This run uses the IHP SG13G2 PDK with a modified .lib file. The gates' delay, capacitance and power values were changed, so the results differ from those of the original IHP SG13G2. The other PDK files (.lef, .gds, wire RC) are unchanged.

==> src/rtl/wb_trace_buffer.sv <==
// wb_trace_buffer: snoops register-file writebacks and stores qualifying
// events ({pc, wr_reg, wr_data}) in a FIFO, drained through a valid/ready port.
// Ports:
//   clk_i, rst_ni                 clock, asynchronous active-low reset
//   arm_i, stop_i, clear_i        session control (priority clear > stop > arm)
//   trig_en_i, trig_pc_i          optional PC trigger before capture starts
//   pc_i, we_i, wr_reg_i, wr_data_i  snooped writeback
//   out_valid_o, out_ready_i      drain handshake
//   out_pc_o/out_reg_o/out_data_o head entry, zero when empty
//   count_o, full_o, empty_o      occupancy
//   drop_count_o                  saturating count of dropped events
//   state_o                       IDLE=0 ARMED=1 CAPTURE=2 DONE=3
module wb_trace_buffer #(
  parameter int unsigned DEPTH        = 16,
  parameter bit          STOP_ON_FULL = 1'b1,
  localparam int unsigned AW          = $clog2(DEPTH),
  localparam int unsigned CW          = AW + 1
) (
  input  logic          clk_i,
  input  logic          rst_ni,
  input  logic          arm_i,
  input  logic          stop_i,
  input  logic          clear_i,
  input  logic          trig_en_i,
  input  logic [11:0]   trig_pc_i,
  input  logic [11:0]   pc_i,
  input  logic          we_i,
  input  logic [4:0]    wr_reg_i,
  input  logic [31:0]   wr_data_i,
  output logic          out_valid_o,
  input  logic          out_ready_i,
  output logic [11:0]   out_pc_o,
  output logic [4:0]    out_reg_o,
  output logic [31:0]   out_data_o,
  output logic [CW-1:0] count_o,
  output logic          full_o,
  output logic          empty_o,
  output logic [7:0]    drop_count_o,
  output logic [1:0]    state_o
);

  localparam int unsigned EW = 49;

  typedef enum logic [1:0] {
    IDLE    = 2'd0,
    ARMED   = 2'd1,
    CAPTURE = 2'd2,
    DONE    = 2'd3
  } state_e;

  state_e          state_q, state_d;
  logic [AW-1:0]   rd_ptr_q, rd_ptr_d;
  logic [AW-1:0]   wr_ptr_q, wr_ptr_d;
  logic [CW-1:0]   cnt_q, cnt_d;
  logic [7:0]      drop_q, drop_d;
  logic [EW-1:0]   mem_q [DEPTH];

  logic            event_c, match_c, rec_c, full_c, pop_c, push_c;
  logic [EW-1:0]   head_c;

  // Event qualification; a push into a full FIFO is only legal alongside a pop.
  assign event_c = we_i && (wr_reg_i != 5'd0);
  assign match_c = (pc_i == trig_pc_i);
  assign rec_c   = event_c && ((state_q == CAPTURE) || ((state_q == ARMED) && match_c));
  assign full_c  = (cnt_q == CW'(DEPTH));
  assign pop_c   = (cnt_q != '0) && out_ready_i;
  assign push_c  = rec_c && (!full_c || pop_c);

  // Next-state for FSM, pointers, occupancy and drop counter.
  always_comb begin
    state_d  = state_q;
    rd_ptr_d = rd_ptr_q;
    wr_ptr_d = wr_ptr_q;
    cnt_d    = cnt_q;
    drop_d   = drop_q;

    if (pop_c)  rd_ptr_d = rd_ptr_q + AW'(1);
    if (push_c) wr_ptr_d = wr_ptr_q + AW'(1);
    if (push_c && !pop_c)      cnt_d = cnt_q + CW'(1);
    else if (pop_c && !push_c) cnt_d = cnt_q - CW'(1);

    if (rec_c && !push_c && (drop_q != 8'hFF)) drop_d = drop_q + 8'd1;

    if (stop_i) begin
      state_d = IDLE;
    end else if (arm_i && ((state_q == IDLE) || (state_q == DONE))) begin
      state_d = trig_en_i ? ARMED : CAPTURE;
    end else if ((state_q == ARMED) && match_c) begin
      state_d = CAPTURE;
    end else if ((state_q == CAPTURE) && STOP_ON_FULL && push_c && (cnt_d == CW'(DEPTH))) begin
      state_d = DONE;
    end

    if (clear_i) begin
      state_d  = IDLE;
      rd_ptr_d = '0;
      wr_ptr_d = '0;
      cnt_d    = '0;
      drop_d   = '0;
    end
  end

  // Control registers.
  always_ff @(posedge clk_i or negedge rst_ni) begin
    if (!rst_ni) begin
      state_q  <= IDLE;
      rd_ptr_q <= '0;
      wr_ptr_q <= '0;
      cnt_q    <= '0;
      drop_q   <= '0;
    end else begin
      state_q  <= state_d;
      rd_ptr_q <= rd_ptr_d;
      wr_ptr_q <= wr_ptr_d;
      cnt_q    <= cnt_d;
      drop_q   <= drop_d;
    end
  end

  // Entry storage; contents are only observable through a valid head.
  always_ff @(posedge clk_i) begin
    if (push_c && !clear_i) mem_q[wr_ptr_q] <= {pc_i, wr_reg_i, wr_data_i};
  end

  assign head_c       = mem_q[rd_ptr_q];
  assign out_valid_o  = (cnt_q != '0);
  assign out_pc_o     = out_valid_o ? head_c[48:37] : 12'd0;
  assign out_reg_o    = out_valid_o ? head_c[36:32] : 5'd0;
  assign out_data_o   = out_valid_o ? head_c[31:0]  : 32'd0;
  assign count_o      = cnt_q;
  assign full_o       = full_c;
  assign empty_o      = (cnt_q == '0);
  assign drop_count_o = drop_q;
  assign state_o      = state_q;

endmodule
==> config.mk <==
export PLATFORM = ihp-sg13g2
export DESIGN_NAME = wb_trace_buffer
export DESIGN_NICKNAME = d
export VERILOG_FILES = /design/src/rtl/wb_trace_buffer.sv
export SDC_FILE = /design/constraint.sdc
export NUM_CORES = 1
export LEC_CHECK = 0
export BUFFER_PORTS_ARGS = -buffer_cell sg13g2_buf_1
export CAP_MARGIN = 20
export CORE_UTILIZATION = 50
export CTS_CLUSTER_SIZE = 7
export DETAILED_ROUTE_END_ITERATION = 6
export LIB_FILES = /design/modified/sg13g2_stdcell_typ_1p20V_25C.lib
export PLACE_DENSITY = 0.7
export SLEW_MARGIN = 10
export SYNTH_ARGS = -nofsm -noshare
export SYNTH_HDL_FRONTEND = slang
export SYNTH_SLANG_ARGS = --single-unit
export TNS_END_PERCENT = 30
==> constraint.sdc <==
create_clock -name clk_i -period 4.1 [get_ports clk_i]
set_clock_uncertainty 0.15 [all_clocks]
set_input_delay 1.025 -clock clk_i [delete_from_list [all_inputs] [get_ports clk_i]]
set_output_delay 1.025 -clock clk_i [all_outputs]
set_load 0.02 [all_outputs]
==> ihp-sg13g2_excerpts/config.mk <==
# Some lines of ihp-sg13g2/config.mk
# A value set with ?= is a default, which the design's own settings replace.
export DONT_USE_CELLS += \
sg13g2_lgcp_1 \
sg13g2_sighold \
sg13g2_slgcp_1 \
sg13g2_dfrbp_2
export CORE_MARGIN ?= 17.5
export PLACE_DENSITY ?= 0.65
export MIN_ROUTING_LAYER    ?= Metal2
export MAX_ROUTING_LAYER    ?= Metal5
==> ihp-sg13g2_excerpts/tech.lef <==
# Some lines of ihp-sg13g2/lef/sg13g2_tech.lef
LAYER Metal2
  TYPE ROUTING ;
  DIRECTION VERTICAL ;
  PITCH 0.48 ;
  WIDTH 0.20 ;
END Metal2
LAYER Metal3
  TYPE ROUTING ;
  DIRECTION HORIZONTAL ;
  PITCH 0.42 ;
  WIDTH 0.20 ;
END Metal3
LAYER Metal4
  TYPE ROUTING ;
  DIRECTION VERTICAL ;
  PITCH 0.48 ;
  WIDTH 0.20 ;
END Metal4
LAYER Metal5
  TYPE ROUTING ;
  DIRECTION HORIZONTAL ;
  PITCH 0.42 ;
  WIDTH 0.20 ;
END Metal5
# Some lines of ihp-sg13g2/lef/sg13g2_stdcell.lef
SITE CoreSite
  CLASS CORE ;
  SIZE 0.48 BY 3.78 ;
END CoreSite
==> ihp-sg13g2_excerpts/setRC.tcl <==
# Some lines of ihp-sg13g2/setRC.tcl
# Resistance in kohm and capacitance in pF, per um of wire. Final timing uses extracted values instead.
set_layer_rc -layer Metal2 -resistance 2.53519E-03 -capacitance 1.69121E-04
set_layer_rc -layer Metal3 -resistance 1.54329E-03 -capacitance 1.82832E-04
set_layer_rc -layer Metal4 -resistance 6.31424E-04 -capacitance 1.66454E-04
set_layer_rc -layer Metal5 -resistance 6.84051E-04 -capacitance 8.57431E-05
set_wire_rc -signal -resistance 2.07259E-03 -capacitance 1.73072E-04
set_wire_rc -clock -resistance 2.48603E-03 -capacitance 1.44812E-04
==> ihp-sg13g2_excerpts/modified/cells.lib <==
/* modified .lib (not the original values) */
/* Excerpt of the modified library that the flow read. Cells: for some kinds of gate, the type with
   the most total area after synthesis of the first run. Some cells of the worst setup path after
   synthesis of the first run are included. Some of that path's arcs have their delay table, with
   only the index points near the path's slews and loads. Where several tables fit an arc's edges,
   the slowest sets its delay; tables that set no delay on this path are left out. The other tables
   are samples, cut to their first index points. Other cells, attributes and tables are omitted. */
/* /design/modified/sg13g2_stdcell_typ_1p20V_25C.lib (modified) */
library (sg13g2_stdcell_typ_1p20V_25C) {
  delay_model : table_lookup;
  capacitive_load_unit (1,pf);
  leakage_power_unit : "1pW";
  time_unit : "1ns";
  voltage_unit : "1V";
  nom_voltage : 1.2;
  power_lut_template (POWER_7x7ds1) {
    variable_1 : input_transition_time;
    variable_2 : total_output_net_capacitance;
  }
  lu_table_template (TIMING_DELAY_7x7ds1) {
    variable_1 : input_net_transition;
    variable_2 : total_output_net_capacitance;
  }
  power_lut_template (passive_POWER_7x1ds1) {
    variable_1 : input_transition_time;
  }
  cell (sg13g2_a21oi_1) {
    area : 9.072;
    cell_leakage_power : 84.713;
    pin (Y) {
      direction : "output";
      function : "!((A1*A2)+B1)";
    }
    pin (A1) {
      direction : "input";
      capacitance : 0.00322489;
      rise_capacitance : 0.00319493;
      fall_capacitance : 0.00325485;
    }
    pin (A2) {
      direction : "input";
      capacitance : 0.00326295;
      rise_capacitance : 0.00331253;
      fall_capacitance : 0.00321338;
    }
    pin (B1) {
      direction : "input";
      capacitance : 0.00307977;
      rise_capacitance : 0.00315522;
      fall_capacitance : 0.00300434;
    }
  }
  cell (sg13g2_a21oi_2) {
    area : 14.5152;
    pin (Y) {
      direction : "output";
      function : "!((A1*A2)+B1)";
      timing () {
        related_pin : "A1";
        timing_sense : negative_unate;
        timing_type : combinational;
        cell_rise (TIMING_DELAY_7x7ds1) {
          index_1 ("0.0186, 0.0966");
          index_2 ("0.001, 0.0468");
          values ( \
            "0.0499464, 0.208868", \
            "0.0787385, 0.246745" \
          );
        }
      }
    }
    pin (A1) {
      direction : "input";
      capacitance : 0.00621995;
      rise_capacitance : 0.00616118;
      fall_capacitance : 0.00627872;
    }
    pin (A2) {
      direction : "input";
      capacitance : 0.0065059;
      rise_capacitance : 0.00660336;
      fall_capacitance : 0.00640844;
    }
    pin (B1) {
      direction : "input";
      capacitance : 0.00603492;
      rise_capacitance : 0.00618637;
      fall_capacitance : 0.00588346;
    }
  }
  cell (sg13g2_and2_1) {
    area : 9.072;
    cell_leakage_power : 55.044;
    pin (X) {
      direction : "output";
      function : "(A*B)";
      timing () {
        related_pin : "A";
        timing_sense : positive_unate;
        timing_type : combinational;
        cell_rise (TIMING_DELAY_7x7ds1) {
          index_1 ("0.0186, 0.0966, 0.174");
          index_2 ("0.001, 0.0234, 0.039");
          values ( \
            "0.114032, 0.232341, 0.30751", \
            "0.169398, 0.289381, 0.36442", \
            "0.205731, 0.327135, 0.402563" \
          );
        }
      }
    }
    pin (A) {
      direction : "input";
      capacitance : 0.00195777;
      rise_capacitance : 0.00195916;
      fall_capacitance : 0.00195637;
    }
    pin (B) {
      direction : "input";
      capacitance : 0.00195281;
      rise_capacitance : 0.00199391;
      fall_capacitance : 0.00191171;
    }
  }
  cell (sg13g2_buf_4) {
    area : 14.5152;
    pin (X) {
      direction : "output";
      function : "A";
      timing () {
        related_pin : "A";
        timing_sense : positive_unate;
        timing_type : combinational;
        cell_fall (TIMING_DELAY_7x7ds1) {
          index_1 ("0.0186, 0.0966, 0.174");
          index_2 ("0.001, 0.0936");
          values ( \
            "0.103658, 0.210232", \
            "0.165743, 0.273991", \
            "0.206711, 0.318423" \
          );
        }
      }
    }
    pin (A) {
      direction : "input";
      capacitance : 0.00322087;
      rise_capacitance : 0.0033575;
      fall_capacitance : 0.00308425;
    }
  }
  cell (sg13g2_buf_8) {
    area : 23.5872;
    cell_leakage_power : 526.444;
    pin (X) {
      direction : "output";
      function : "A";
      internal_power () {
        related_pin : "A";
        rise_power (POWER_7x7ds1) {
          index_1 ("0.0186, 0.0966, 0.174");
          index_2 ("0.001, 0.1872");
          values ( \
            "0.0335845, 0.0374255", \
            "0.0329229, 0.0355807", \
            "0.0333363, 0.0350244" \
          );
        }
      }
    }
    pin (A) {
      direction : "input";
      capacitance : 0.00745223;
      rise_capacitance : 0.0075767;
      fall_capacitance : 0.00732777;
    }
  }
  cell (sg13g2_dfrbpq_1) {
    area : 48.9888;
    cell_leakage_power : 352.256;
    pin (Q) {
      direction : "output";
      function : "IQ";
      timing () {
        related_pin : "CLK";
        timing_sense : non_unate;
        timing_type : rising_edge;
        cell_rise (TIMING_DELAY_7x7ds1) {
          index_1 ("0.0186, 0.0966, 0.174");
          index_2 ("0.001, 0.0234, 0.039");
          values ( \
            "0.231342, 0.327903, 0.392011", \
            "0.286947, 0.384359, 0.448638", \
            "0.324937, 0.42217, 0.486433" \
          );
        }
      }
    }
    pin (CLK) {
      direction : "input";
      capacitance : 0.0026312;
      rise_capacitance : 0.00282088;
      fall_capacitance : 0.00240989;
      internal_power () {
        rise_power (passive_POWER_7x1ds1) {
          index_1 ("0.0186, 0.0966");
          values ( \
            "0.00817463, 0.00788877" \
          );
        }
      }
    }
    pin (D) {
      direction : "input";
      capacitance : 0.00134864;
      rise_capacitance : 0.00133905;
      fall_capacitance : 0.00135823;
    }
    pin (RESET_B) {
      direction : "input";
      capacitance : 0.00483233;
      rise_capacitance : 0.00484176;
      fall_capacitance : 0.00482446;
    }
    ff (IQ,IQN) {
      clear : "RESET_B'";
      clocked_on : "CLK";
      next_state : "D";
    }
  }
  cell (sg13g2_inv_1) {
    area : 5.4432;
    cell_leakage_power : 25.8313;
    pin (Y) {
      direction : "output";
      function : "!(A)";
      timing () {
        related_pin : "A";
        timing_sense : negative_unate;
        timing_type : combinational;
        cell_rise (TIMING_DELAY_7x7ds1) {
          index_1 ("0.0186, 0.0966, 0.174");
          index_2 ("0.001, 0.0234");
          values ( \
            "0.0335205, 0.138382", \
            "0.0649284, 0.207628", \
            "0.0806187, 0.262479" \
          );
        }
      }
    }
    pin (A) {
      direction : "input";
      capacitance : 0.00306817;
      rise_capacitance : 0.00312354;
      fall_capacitance : 0.00301281;
    }
  }
  cell (sg13g2_mux2_1) {
    area : 18.144;
    cell_leakage_power : 110.853;
    pin (X) {
      direction : "output";
      function : "(!S*A0)+(S*A1)";
      timing () {
        related_pin : "S";
        timing_sense : negative_unate;
        timing_type : combinational;
        when : "(A0 * !A1)";
        cell_fall (TIMING_DELAY_7x7ds1) {
          index_1 ("0.0186, 0.0966");
          index_2 ("0.001, 0.0234");
          values ( \
            "0.217613, 0.321354", \
            "0.270027, 0.373655" \
          );
        }
      }
      internal_power () {
        related_pin : "S";
        rise_power (POWER_7x7ds1) {
          index_1 ("0.0186, 0.0966, 0.174");
          index_2 ("0.001, 0.0234");
          values ( \
            "0.00744295, 0.00775504", \
            "0.00736805, 0.00766432", \
            "0.00734247, 0.00758068" \
          );
        }
      }
    }
    pin (A0) {
      direction : "input";
      capacitance : 0.00314202;
      rise_capacitance : 0.00319;
      fall_capacitance : 0.00309403;
    }
    pin (A1) {
      direction : "input";
      capacitance : 0.00325961;
      rise_capacitance : 0.0033074;
      fall_capacitance : 0.00321182;
    }
    pin (S) {
      direction : "input";
      capacitance : 0.00570685;
      rise_capacitance : 0.00575915;
      fall_capacitance : 0.00565455;
    }
  }
  cell (sg13g2_nand2_1) {
    area : 7.2576;
    cell_leakage_power : 40.6228;
    pin (Y) {
      direction : "output";
      function : "!(A*B)";
    }
    pin (A) {
      direction : "input";
      capacitance : 0.00213559;
      rise_capacitance : 0.00216645;
      fall_capacitance : 0.00210472;
    }
    pin (B) {
      direction : "input";
      capacitance : 0.00220381;
      rise_capacitance : 0.00229106;
      fall_capacitance : 0.00211655;
    }
  }
  cell (sg13g2_nand3b_1) {
    area : 12.7008;
    pin (Y) {
      direction : "output";
      function : "!(!A_N*B*C)";
      timing () {
        related_pin : "C";
        timing_sense : negative_unate;
        timing_type : combinational;
        cell_fall (TIMING_DELAY_7x7ds1) {
          index_1 ("0.0186, 0.0966");
          index_2 ("0.001, 0.0234");
          values ( \
            "0.0783051, 0.255204", \
            "0.110788, 0.295036" \
          );
        }
      }
    }
    pin (A_N) {
      direction : "input";
      capacitance : 0.00164469;
      rise_capacitance : 0.00166686;
      fall_capacitance : 0.00162252;
    }
    pin (B) {
      direction : "input";
      capacitance : 0.00220009;
      rise_capacitance : 0.0022783;
      fall_capacitance : 0.00212186;
    }
    pin (C) {
      direction : "input";
      capacitance : 0.00221248;
      rise_capacitance : 0.00230225;
      fall_capacitance : 0.00212271;
    }
  }
  cell (sg13g2_nor2b_1) {
    area : 9.072;
    cell_leakage_power : 54.7084;
    pin (Y) {
      direction : "output";
      function : "!(A+!B_N)";
    }
    pin (A) {
      direction : "input";
      capacitance : 0.00295271;
      rise_capacitance : 0.00302735;
      fall_capacitance : 0.00287808;
    }
    pin (B_N) {
      direction : "input";
      capacitance : 0.00228859;
      rise_capacitance : 0.00231909;
      fall_capacitance : 0.0022581;
    }
  }
  cell (sg13g2_nor3_2) {
    area : 16.3296;
    pin (Y) {
      direction : "output";
      function : "!(A+B+C)";
      timing () {
        related_pin : "C";
        timing_sense : negative_unate;
        timing_type : combinational;
        cell_rise (TIMING_DELAY_7x7ds1) {
          index_1 ("0.0186, 0.0966");
          index_2 ("0.001, 0.0468");
          values ( \
            "0.0495388, 0.271273", \
            "0.0743943, 0.302638" \
          );
        }
      }
    }
    pin (A) {
      direction : "input";
      capacitance : 0.00581729;
      rise_capacitance : 0.00575085;
      fall_capacitance : 0.00588372;
    }
    pin (B) {
      direction : "input";
      capacitance : 0.00580932;
      rise_capacitance : 0.00580765;
      fall_capacitance : 0.00581097;
    }
    pin (C) {
      direction : "input";
      capacitance : 0.00562757;
      rise_capacitance : 0.00580058;
      fall_capacitance : 0.00545455;
    }
  }
  cell (sg13g2_o21ai_1) {
    area : 9.072;
    cell_leakage_power : 63.32;
    pin (Y) {
      direction : "output";
      function : "!((A1+A2)*B1)";
      timing () {
        related_pin : "A1";
        timing_sense : negative_unate;
        timing_type : combinational;
        cell_rise (TIMING_DELAY_7x7ds1) {
          index_1 ("0.0186, 0.0966");
          index_2 ("0.001, 0.0234, 0.039");
          values ( \
            "0.0634994, 0.212446, 0.314435", \
            "0.0905809, 0.24323, 0.345488" \
          );
        }
      }
    }
    pin (A1) {
      direction : "input";
      capacitance : 0.00354013;
      rise_capacitance : 0.00363739;
      fall_capacitance : 0.00344287;
    }
    pin (A2) {
      direction : "input";
      capacitance : 0.00350763;
      rise_capacitance : 0.00370392;
      fall_capacitance : 0.00331134;
    }
    pin (B1) {
      direction : "input";
      capacitance : 0.00337011;
      rise_capacitance : 0.0034646;
      fall_capacitance : 0.00327562;
    }
  }
  cell (sg13g2_or2_1) {
    area : 9.072;
    cell_leakage_power : 42.5112;
    pin (X) {
      direction : "output";
      function : "(A+B)";
      timing () {
        related_pin : "A";
        timing_sense : positive_unate;
        timing_type : combinational;
        cell_rise (TIMING_DELAY_7x7ds1) {
          index_1 ("0.0186, 0.0966, 0.174");
          index_2 ("0.001, 0.0234, 0.039");
          values ( \
            "0.059185, 0.128458, 0.174063", \
            "0.0982069, 0.168029, 0.21369", \
            "0.123372, 0.194107, 0.239724" \
          );
        }
      }
    }
    pin (A) {
      direction : "input";
      capacitance : 0.00232062;
      rise_capacitance : 0.00231174;
      fall_capacitance : 0.0023295;
    }
    pin (B) {
      direction : "input";
      capacitance : 0.00215929;
      rise_capacitance : 0.00220802;
      fall_capacitance : 0.00211055;
    }
  }
  cell (sg13g2_tiehi) {
    area : 7.2576;
    cell_leakage_power : 36.5816;
    pin (L_HI) {
      direction : "output";
      function : "1";
    }
  }
  cell (sg13g2_xor2_1) {
    area : 14.5152;
    cell_leakage_power : 147.854;
    pin (X) {
      direction : "output";
      function : "(A^B)";
      timing () {
        related_pin : "A";
        timing_sense : positive_unate;
        timing_type : combinational;
        when : "!B";
        cell_fall (TIMING_DELAY_7x7ds1) {
          index_1 ("0.0186, 0.0966, 0.174");
          index_2 ("0.001, 0.0234");
          values ( \
            "0.0850272, 0.144714", \
            "0.113085, 0.173755", \
            "0.131942, 0.194294" \
          );
        }
      }
    }
    pin (A) {
      direction : "input";
      capacitance : 0.00528565;
      rise_capacitance : 0.00534856;
      fall_capacitance : 0.00522273;
    }
    pin (B) {
      direction : "input";
      capacitance : 0.00472476;
      rise_capacitance : 0.00479943;
      fall_capacitance : 0.00465009;
    }
  }
}
(results with the modified .lib)
Use of the excerpt's cells after synthesis of the first run:

Cells by type
* dfrbpq_1: number 807, total area 39534.0 um^2
* mux2_1: number 785, total area 14243.0 um^2
* buf_8: number 86, total area 2028.5 um^2
* nor2b_1: number 56, total area 508.0 um^2
* xor2_1: number 24, total area 348.4 um^2
* buf_4: number 16, total area 232.2 um^2
* nand2_1: number 18, total area 130.6 um^2
* nor3_2: number 4, total area 65.3 um^2
* a21oi_1: number 7, total area 63.5 um^2
* o21ai_1: number 6, total area 54.4 um^2
* and2_1: number 5, total area 45.4 um^2
* or2_1: number 4, total area 36.3 um^2
* inv_1: number 5, total area 27.2 um^2
* nand3b_1: number 2, total area 25.4 um^2
* a21oi_2: number 1, total area 14.5 um^2
* tiehi: number 1, total area 7.3 um^2
* other types (21): number 532, total area 12546.5 um^2
* all cells: number 2359, total area 69910.5 um^2

Slew, load and delay along the worst setup path after synthesis of the first run:

Ideal clock, no wire load.

* path kind: input to register
* arrival at the input port: 1.0250 ns

Arcs
* buf_8: timing arc A->X, edges fall->fall, input slew 0.0000 ns, fanout 8, load 0.0257 pF, arc delay 0.1043 ns
* xor2_1: timing arc A->X, edges fall->fall, input slew 0.0408 ns, fanout 1, load 0.0059 pF, arc delay 0.1061 ns
* nor4_2: timing arc A->Y, edges fall->rise, input slew 0.0550 ns, fanout 2, load 0.0043 pF, arc delay 0.1528 ns
* nand4_1: timing arc C->Y, edges rise->fall, input slew 0.1087 ns, fanout 1, load 0.0031 pF, arc delay 0.1621 ns
* buf_4: timing arc A->X, edges fall->fall, input slew 0.1088 ns, fanout 7, load 0.0231 pF, arc delay 0.1982 ns
* a21oi_2: timing arc A1->Y, edges fall->rise, input slew 0.0587 ns, fanout 7, load 0.0222 pF, arc delay 0.1404 ns
* nor2b_1: timing arc B_N->Y, edges rise->rise, input slew 0.1405 ns, fanout 2, load 0.0046 pF, arc delay 0.1486 ns
* nand3b_1: timing arc C->Y, edges rise->fall, input slew 0.0684 ns, fanout 1, load 0.0073 pF, arc delay 0.1503 ns
* buf_8: timing arc A->X, edges fall->fall, input slew 0.1264 ns, fanout 4, load 0.0232 pF, arc delay 0.1955 ns
* nor3_2: timing arc C->Y, edges fall->rise, input slew 0.0469 ns, fanout 1, load 0.0076 pF, arc delay 0.0907 ns
* buf_8: timing arc A->X, edges rise->rise, input slew 0.0938 ns, fanout 4, load 0.0378 pF, arc delay 0.1775 ns
* buf_16: timing arc A->X, edges rise->rise, input slew 0.0586 ns, fanout 10, load 0.0669 pF, arc delay 0.1468 ns
* buf_16: timing arc A->X, edges rise->rise, input slew 0.0534 ns, fanout 10, load 0.0576 pF, arc delay 0.1395 ns
* mux2_1: timing arc S->X, edges rise->fall, input slew 0.0493 ns, fanout 1, load 0.0014 pF, arc delay 0.2399 ns

* arrival: 3.1778 ns
* data required time: 3.7563 ns
* setup slack: 0.5784 ns

(results with the modified .lib)
==> results of run 1 <==
layout by cell type, fill, tap and decap left out, types with 7 or more instances in the layout:
cell type        count
sg13g2_a21oi_1       7
sg13g2_xnor2_1       7
sg13g2_buf_2       190
sg13g2_buf_4        18
sg13g2_tiehi       784
sg13g2_xor2_1       24
sg13g2_nand3_1      10
sg13g2_nor2_1       37
sg13g2_nor2b_1      54
sg13g2_dfrbpq_1    804
sg13g2_buf_1       342
sg13g2_buf_16      193
sg13g2_nand4_1       7
sg13g2_nand2_1      18
sg13g2_mux4_1      245
sg13g2_buf_8        61
sg13g2_mux2_1      785
worst paths after layout:
path	endpoint	slack, ns
worst max-delay path	out_data_o[16]	0.06
worst min-delay path	drop_count_o[7]	0.28
worst max register to register	mem_q[0][15]	0.65
worst min register to register	drop_count_o[7]	0.28
max in group asynchronous	rd_ptr_q[3]	2.47
min in group asynchronous	drop_count_o[7]	0.78
synth_stat cells (all sizes together) (3+ instances only):
master	n	area share, %
a22oi	3	0.047
nor3	7	0.13
mux2	785	20
dfrbpq	807	57
or2	4	0.052
nand2	19	0.20
nand2b	5	0.065
nor2	43	0.48
a221oi	4	0.083
inv	5	0.039
and2	5	0.065
nand3	10	0.13
o21ai	6	0.078
nand4	7	0.11
xor2	24	0.50
a21o	3	0.055
buf	292	6.4
mux4	245	13
xnor2	7	0.15
nor4	5	0.11
a21oi	8	0.11
nor2b	56	0.73
metrics by stage:
step	TNS, ns	cells
after floorplan	0	3142
after global placement	-431.96	3468
after detailed placement	-444.91	3468
after CTS	-0.429	3647
after global routing	-2.50	3654
final	0	3654
power by group:
part	internal, uW	switching (uW)	total, uW
Sequential	8130	122	8250
Combinational	1700	1400	3100
Clock	5720	2510	8230
flip-flops by register name, indices dropped and copies added (netlist names):
name / flops
mem_q: 784
count_o: 5
wr_ptr_q: 4
state_o: 2
rd_ptr_q: 4
drop_count_o: 8
final cells by class:
| type | count | share of cell area, % |
|---|---|---|
| sequential | 807 | 46.1 |
| inverter | 5 | 0.0317 |
| tie | 784 | 6.63 |
| clock buffer | 178 | 9.41 |
| timing repair buffer | 626 | 7.68 |
| multi-input combinational | 1254 | 30.1 |
metal layers:
metal	global-route usage (%)	share of wire, %	vias to the layer above
Metal1	-	-	11400
Metal2	24.7	55	10300
Metal3	15.9	44	230
Metal4	0.0624	1.1	0
Metal5	0	0	-
kinds of logic after synthesis:
kind of cell	after synthesis	share of synthesized area [%]
mux	1030	33.7
flops	807	56.5
buf+inv	297	6.48
simple gates	169	2.22
xor+xnor	31	0.644
compound gates	24	0.374
other cells	1	0.0104
what timing repair did:
action,CTS,global route
pin swaps,0,3
gates resized for setup,178,59
endpoints found under the setup margin,56,335
setup buffers,1,7
critical path, cell delays in order (launching register included):
cell	delay (ns)
sg13g2_dfrbpq_2	0.41
sg13g2_buf_2	0.25
sg13g2_buf_16	0.17
sg13g2_buf_4	0.25
sg13g2_mux4_1	0.44
sg13g2_mux4_1	0.35
sg13g2_nor2b_1	0.11
sg13g2_buf_2	0.18
==> parameters.txt, run 1 <==
Parameter                              Value

Status
  Status    complete, but fails checks
  Violations in the final reports    max-fanout violations

Worst hold path
  Worst hold path cell count    2
  Worst min path class    reg -> reg
  HP Start    drop_count_o[7]

Synthesis
  Dominant register cell in the synthesized netlist    sg13g2_dfrbpq_1
  Count of cell types in the netlist    37
  Post-synthesis area per instance    29.6 sq um
  Post-synthesis sequential element count    between 800 and 900
  Sequential fraction of the synthesis area    about 57%
  Post-Synthesis Cell Area    0.0699 sq mm
  Yosys warning count    1
  Synthesized netlist cell count    2,359

Layout
  Total area of multi-input combinational cells    0.0258 sq mm
  Area growth from synthesis to final layout    22.7%
  Utilization after layout    62.0%
  Post-route cell area    0.0858 sq mm
  Net count, final    3,712
  Filler cell count    roughly 6,100
  Share of final-layout standard cells stronger than drive strength 1    a little over an eighth
  Diode count    0
  Sequential cell area    0.0395 sq mm

Route
  Amount of wire on Metal4 after detailed routing    1490 um
  Metal2 wire length    71,700 um
  Detailed Route WL    130,000 um
  Vias per cell    6.00
  Metal3 Routed Length    56,400 um
  DRC Markers    0
  Average detailed-routed wire length per instance    35.5 um
  DR iter-0 viols    828
  Remaining antenna violation count    0
  DRT Pass-1 Iters    5
  Number of vias after detailed routing    about 22,000

Die
  Core footprint    0.138 sq mm
  Die area    0.167 sq mm
  Number of tapcells    0
  Effective utilization at floorplan    between 50% and 60%
  Width of the die    409 um
  # IOs    136
  Number of cell rows    98
  Die extent in y    409 um

Pwr
  Cell leakage power    around 2.5 uW
  Total Power    between 15,000 and 20,000 uW
  Total power divided by cell area    228 mW/mm^2
  Worst voltage drop across the vdd grid    approximately 0.005 V

STA
  Number of max-fanout violations in the final report    1
  Final worst hold slack    roughly 0.28 ns
  Max-Slew Margin vs Limit    75.4%
  Period utilization    98.6%
  RSZ-0062 raised after global routing    yes
  Number of endpoints failing setup at the final stage    0
  Slew at the pin closest to its max-slew limit    a little over 0.6 ns
  Fin crit period    4.04 ns
  Final-report max-slew violation count    0
  Achievable clock frequency    247 MHz
  Final worst-path setup slack    between 0.05 and 0.06 ns
  Hold violation total from the final report    0

Global routing
  Total routing resource utilization after global routing    9.99%
  Initial antenna violation count    0
  Wire length of the first global-routing pass    around 190,000 um
  Overflow left after global routing    0
  Vias in the first global route    24,300
  Maximum number of pins on one net before global-route repair    17

Critical path
  Max Fanout on Critical Path    7
  Required time at the worst-slack endpoint    2.92 ns
  CP Capture Type    output port
  RR Startpoint    state_o[1]
  Critical path arrival    approximately 2.9 ns
  Number of cells traversed by the worst register-to-register path    11
  Crit start category    flop
  Critical setup path kind    reg -> out
  Launching element of the worst setup path    rd_ptr_q[0]

Clocking
  Hold buffers post-CTS    0
  Clock latency of the later-clocked register in the worst-skew pair    around 0.70 ns
  Cell at the root of the clock tree    sg13g2_buf_16
  Number of levels in the clock H-tree    5
  Buffers from clock root to sink, at most    4
  Clock transition time at the flip-flop clock pins of the worst setup and hold paths    0.04 ns
  TritonCTS clock tree    done
  Cts bufs inserted    165
  Number of sinks on the clock net    807

Placed design
  Post-place setup slack    -0.804 ns
  Instance area after placement    0.0760 sq mm
  HPWL reported at the end of detailed placement    ~97,000 um
  Placer Congestion    around 0.46
  Number of port buffers    135

Job
  Max capacitance violation total    0
Note: power is estimated with default switching activity, not from simulation.
==> run 2, diff against run 1 <==
Settings changed: ABC_AREA from default to 1, RECOVER_POWER from default to 50.
(results with the modified .lib)
==> parameters.txt, run 2 <==
Parameter                              Value

Status
  Status    complete, but fails checks
  Violations in the final reports    max-fanout violations

Layout
  Area growth from synthesis to final layout    21.4%
  Commonest non-fill, non-tap cells in the layout    sg13g2_a21oi_1, sg13g2_dfrbpq_1, sg13g2_tiehi, sg13g2_nor2_1, sg13g2_buf_1
  Register with the most flip-flops    mem_q
  Filler cell count    7,159
  Most common cell after layout, fill and taps aside    sg13g2_a21oi_1
  Max FFs per register    784
  Utilization after layout    around three fifths
  Share of final-layout standard cells stronger than drive strength 1    9.62%
  Diode count    0
  Net count, final    around 5,500

Synthesis
  Cell types occupying the most area after synthesis    sg13g2_dfrbpq_1, sg13g2_a21oi_1, sg13g2_nor2_1
  Count of cell types in the netlist    32
  Ranking of synthesized cells by instance count    sg13g2_a21oi_1, sg13g2_dfrbpq_1, sg13g2_nor2_1
  Synthesized netlist cell count    4,119
  Most used standard cell by instance count after synthesis    sg13g2_a21oi_1
  Proportion of netlist area held by the largest area contributor    roughly 55%
  Dominant register cell in the synthesized netlist    sg13g2_dfrbpq_1
  Post-synthesis sequential element count    807
  Sequential fraction of the synthesis area    between 50 and 60%
  Yosys warning count    1
  Post-synthesis area per instance    17.4 sq um
  Synth area leader    sg13g2_dfrbpq_1
  Post-Synthesis Cell Area    0.0718 sq mm

Die
  Number of tapcells    0
  Die area    0.171 sq mm
  Core footprint    0.142 sq mm
  Width of the die    414 um
  Die extent in y    414 um
  Effective utilization at floorplan    50.7%
  # IOs    about 140
  Number of cell rows    99

STA
  Final worst hold slack    0.275 ns
  Final-layout setup total negative slack    0 ns
  RSZ-0062 raised after global routing    yes
  Slew at the pin closest to its max-slew limit    around 0.75 ns
  Hold violation total from the final report    0
  Period utilization    a little over nine tenths
  Number of endpoints failing setup at the final stage    0
  Max-Slew Margin vs Limit    approximately 70%
  Achievable clock frequency    252 MHz
  Final worst-path setup slack    around 0.13 ns
  Number of max-fanout violations in the final report    1
  Final-report max-slew violation count    0
  Fin crit period    3.97 ns

Job
  Max capacitance violation total    0

Clocking
  Number of levels in the clock H-tree    5
  TritonCTS clock tree    done
  Cts bufs inserted    roughly 170
  Clock latency of the later-clocked register in the worst-skew pair    0.71 ns
  Number of sinks on the clock net    807
  Cell at the root of the clock tree    sg13g2_buf_16
  Buffers from clock root to sink, at most    4
  Clock transition time at the flip-flop clock pins of the worst setup and hold paths    about 0.04 ns

Worst hold path
  Worst hold path cell count    2
  Worst min path class    reg -> reg

Pwr
  Part of the total power dissipated in sequential elements    41.6%
  Net switching power of the design    approximately 4600 uW
  Fraction of power spent switching nets    23.6%
  Total Power    19,600 uW
  Design internal power    between 10,000 and 15,000 uW
  Worst voltage drop across the vdd grid    0.00912 V
  Total power divided by cell area    roughly 230 mW/mm^2
  Relative contribution of the clock network to total power    42.2%
  Combinational power share    approximately 16%
  Cell leakage power    ~2.6 uW

Critical path
  Required time at the worst-slack endpoint    around 3 ns
  Number of cells traversed by the worst register-to-register path    16
  Max Fanout on Critical Path    8
  Critical path arrival    2.79 ns
  Crit start category    flop
  Critical setup path kind    reg -> out
  CP Capture Type    output port

Placed design
  Placer Congestion    0.481
  Number of port buffers    135
  HPWL reported at the end of detailed placement    115,000 um
  Post-place setup slack    -0.206 ns

Route
  Vias per cell    5.87
  DRC Markers    0
  Remaining antenna violation count    0
  Detailed Route WL    156,000 um
  DRT Pass-1 Iters    5
  DR iter-0 viols    about 1,800
  Average detailed-routed wire length per instance    ~29 um
  Number of vias after detailed routing    ~32,000

Global routing
  Initial antenna violation count    0
  Total routing resource utilization after global routing    11.6%
  Overflow left after global routing    0
  Wire length of the first global-routing pass    235,000 um
  Maximum number of pins on one net before global-route repair    17
  Vias in the first global route    32,600
-- run 2: cell count changes after synthesis, moves of 56 or more --
cell,delta
sg13g2_a21oi_1,+821
sg13g2_nor2_1,+740
sg13g2_mux2_1,-703
sg13g2_mux4_1,-245
sg13g2_o21ai_1,+243
sg13g2_inv_1,+195
sg13g2_nand2_1,+187
sg13g2_a221oi_1,+117
sg13g2_buf_8,+69
sg13g2_nor3_1,+59
sg13g2_nor2b_1,+56
-- run 2: cell type report --
| cell class | instances | area, sq um | share of cell area, % |
|---|---|---|---|
| inverters | 205 | 1170 | 1.34 |
| multi-input cells | 2688 | 24700 | 28.3 |
| tie cells | 784 | 5690 | 6.52 |
| flip-flops and latches | 807 | 39500 | 45.3 |
| clock buffers | 178 | 8070 | 9.26 |
| repair buffers | 793 | 8090 | 9.28 |
-- run 2: worst paths after layout --
kind                              start         endpoint  slack, ns
max                         rd_ptr_q[1]      out_pc_o[0]       0.13
min                        mem_q[11][7]     mem_q[11][7]       0.28
max reg2reg                  state_o[1]     mem_q[8][15]       0.27
min reg2reg                mem_q[11][7]     mem_q[11][7]       0.28
max in group asynchronous        rst_ni      rd_ptr_q[2]       2.54
min in group asynchronous        rst_ni  drop_count_o[5]       0.61
-- run 2: power groups by stage --
stage          sequential, uW  clock [uW]  combinational (uW)
2_1_floorplan            8230           0                1530
3_3_place_gp             8250           0                2470
3_5_place_dp             8260           0                2500
4_1_cts                  8170        8290                2760
5_1_grt                  8190        8610                3500
6_report                 8170        8280                3190
-- run 2: timing repair --
action	4_1_cts	5_1_grt
resized for setup	262	196
pin swaps	3	19
setup buffers	1	7
setup endpoints to repair	50	50
hold buffers	0	0
-- run 2: routing by layer --
| metal | vias to the layer above | part of all wire (%) | wire length, um | track usage [%] |
|---|---|---|---|---|
| Metal5 | - | 0.11 | 164 | 0 |
| Metal4 | 16 | 3.3 | 5160 | 0.308 |
| Metal3 | 727 | 46 | 71200 | 19.5 |
| Metal2 | 14800 | 51 | 79300 | 27.2 |
| Metal1 | 16500 | - | - | - |
-- run 2: cell families after synthesis --
logic type,share of synthesized area (%)
buffers and inverters,10.7
XOR/XNOR,0.222
AND/OR/NAND/NOR,14.1
multiplexers,2.07
flip-flops,55.0
other,0.0101
AO/OA/AOI/OAI,17.8
-- run 2: worst max-delay path: stages, from the launching register on --
cell and delay, ns:
sg13g2_dfrbpq_2 0.38, sg13g2_inv_4 0.13, sg13g2_nor2_2 0.17, sg13g2_buf_16 0.23, sg13g2_buf_8 0.17, sg13g2_buf_8 0.16, sg13g2_buf_8 0.15, sg13g2_a221oi_1 0.11
sg13g2_a221oi_1 0.27, sg13g2_nor2_2 0.09, sg13g2_nor2_2 0.08, sg13g2_buf_8 0.15
-- run 2: metrics by stage --
stage | std cells | cell area (sq um)
global placement | 5270 | 77000
global route | 5455 | 87200
floorplan | 4902 | 77500
CTS | 5449 | 86100
detailed placement | 5270 | 77000
finish | 5455 | 87200
==> run 3, diff against run 2 <==
Settings changed: CORE_UTILIZATION 50 to 61, PLACE_DENSITY 0.7 to 0.83.
(results with the modified .lib)
==> parameters.txt, run 3 (synthesis gave the netlist of run 2 again) <==
Parameter                              Value

Status
  Status    complete, but fails checks
  Violations in the final reports    max-fanout violations, negative setup slack

Global routing
  Initial antenna violation count    0
  Overflow left after global routing    0
  Vias in the first global route    33,200
  Maximum number of pins on one net before global-route repair    17
  Total routing resource utilization after global routing    14.3%
  Wire length of the first global-routing pass    243,000 um

Pwr
  Worst voltage drop across the vdd grid    about 0.005 V
  Total power divided by cell area    226 mW/mm^2
  Cell leakage power    about 1.7 uW

Layout
  Max FFs per register    784
  Total area of multi-input combinational cells    approximately 0.025 sq mm
  Commonest non-fill, non-tap cells in the layout    sg13g2_a21oi_1, sg13g2_dfrbpq_1, sg13g2_tiehi, sg13g2_nor2_1, sg13g2_buf_1
  Most common cell after layout, fill and taps aside    sg13g2_a21oi_1
  Diode count    0
  Net count, final    5,499
  Area growth from synthesis to final layout    21.4%
  Register with the most flip-flops    mem_q
  Filler cell count    4,461
  Sequential cell area    0.0395 sq mm
  Share of final-layout standard cells stronger than drive strength 1    under 10%

Clocking
  Clock transition time at the flip-flop clock pins of the worst setup and hold paths    0.04 ns
  Clock latency of the later-clocked register in the worst-skew pair    just over 0.7 ns
  Number of levels in the clock H-tree    5
  Cts bufs inserted    about 170
  Cell at the root of the clock tree    sg13g2_buf_16
  Hold buffers post-CTS    0
  Number of sinks on the clock net    807
  Buffers from clock root to sink, at most    4
  TritonCTS clock tree    done

STA
  Final worst hold slack    0.275 ns
  Hold violation total from the final report    0
  Final-report max-slew violation count    0
  Final worst-path setup slack    -0.0114 ns
  Number of max-fanout violations in the final report    1
  Number of endpoints failing setup at the final stage    1
  Final-layout setup total negative slack    -0.0114 ns
  Achievable clock frequency    243 MHz
  Slew at the pin closest to its max-slew limit    about 0.85 ns
  RSZ-0062 raised after global routing    yes
  Fin crit period    slightly above 4 ns
  Max-Slew Margin vs Limit    66.0%
  Period utilization    100%

Route
  DR iter-0 viols    2,909
  DRT Pass-1 Iters    7
  Vias per cell    6.38
  DRC Markers    0
  Detailed Route WL    167,000 um
  Average detailed-routed wire length per instance    30.7 um
  Remaining antenna violation count    0
  Number of vias after detailed routing    around 35,000

Placed design
  HPWL reported at the end of detailed placement    around 110,000 um
  Placer Congestion    0.492
  Number of port buffers    135

Critical path
  Critical path arrival    between 2 and 3 ns
  CP Capture Type    output port
  Critical setup path kind    reg -> out
  Required time at the worst-slack endpoint    2.92 ns
  Crit start category    flop
  Max Fanout on Critical Path    8

Die
  Width of the die    378 um
  Die area    approximately 0.14 sq mm
  Number of cell rows    90
  # IOs    136
  Core footprint    0.117 sq mm
  Die extent in y    378 um
  Effective utilization at floorplan    61.6%
  Number of tapcells    0

Job
  Max capacitance violation total    0

Worst hold path
  Worst min path class    reg -> reg
## run 3: area by class of cell
class / instances / share of cell area [%]
flip-flops and latches: 807 / 45.3
multi-input cells: 2688 / 28.3
clock buffers: 178 / 9.26
repair buffers: 779 / 9.26
tie cells: 784 / 6.52
inverters: 205 / 1.35
## run 3: final timing paths
| check | from | to | slack (ns) | cells after the start |
|---|---|---|---|---|
| min in group asynchronous | rst_ni | count_o[3] | 0.81 | 1 |
| max | rd_ptr_q[0] | out_data_o[26] | -0.01 | 10 |
| min | mem_q[11][7] | mem_q[11][7] | 0.27 | 2 |
| max reg2reg | state_o[1] | mem_q[1][29] | 0.19 | 15 |
| max in group asynchronous | rst_ni | drop_count_o[7] | 2.29 | 3 |
| min reg2reg | mem_q[11][7] | mem_q[11][7] | 0.27 | 2 |
## run 3: layer usage
metal	part of all wire, %	global-route usage [%]	wire [um]	vias to the layer above
Metal3	42	22.3	70700	1963
Metal5	0.23	0	386	-
Metal4	8.6	0.915	14400	55
Metal2	49	35.4	81700	16300
Metal1	-	-	-	16400
## run 3: report_power, final
| part | internal, uW | total (uW) | switching [uW] |
|---|---|---|---|
| Clock | 5720 | 8280 | 2560 |
| Combinational | 1220 | 3240 | 2020 |
| Sequential | 8050 | 8180 | 132 |
## run 3: worst max-delay path, cell delays in order, from the launching register on
cell and delay [ns]:
sg13g2_dfrbpq_2 0.41, sg13g2_inv_4 0.09, sg13g2_nor2_2 0.29, sg13g2_buf_8 0.30, sg13g2_buf_16 0.18, sg13g2_buf_16 0.14, sg13g2_a221oi_1 0.11, sg13g2_a221oi_1 0.27
sg13g2_nor2_2 0.14, sg13g2_nor2_1 0.12, sg13g2_buf_8 0.18
## run 3: through the flow
step | std cells | power [uW] | util [%] | setup slack (ns) | area [sq um]
6_report | 5441 | 19700 | 74.8 | -0.0114 | 87200
5_1_grt | 5441 | 20300 | 74.8 | -0.258 | 87200
4_1_cts | 5434 | 19200 | 73.7 | -0.0473 | 86000
3_5_place_dp | 5251 | 10700 | 65.8 | -0.134 | 76800
3_3_place_gp | 5251 | 10700 | 65.8 | -0.0297 | 76800
2_1_floorplan | 4902 | 9760 | - | 0.940 | 77500
## run 3: timing repair
| item | 4_1_cts | 5_1_grt |
|---|---|---|
| setup endpoints to repair | 49 | 51 |
| cloned | 0 | 0 |
| setup buffers | 5 | 7 |
| resized for setup | 268 | 183 |
| pin swaps | 4 | 39 |
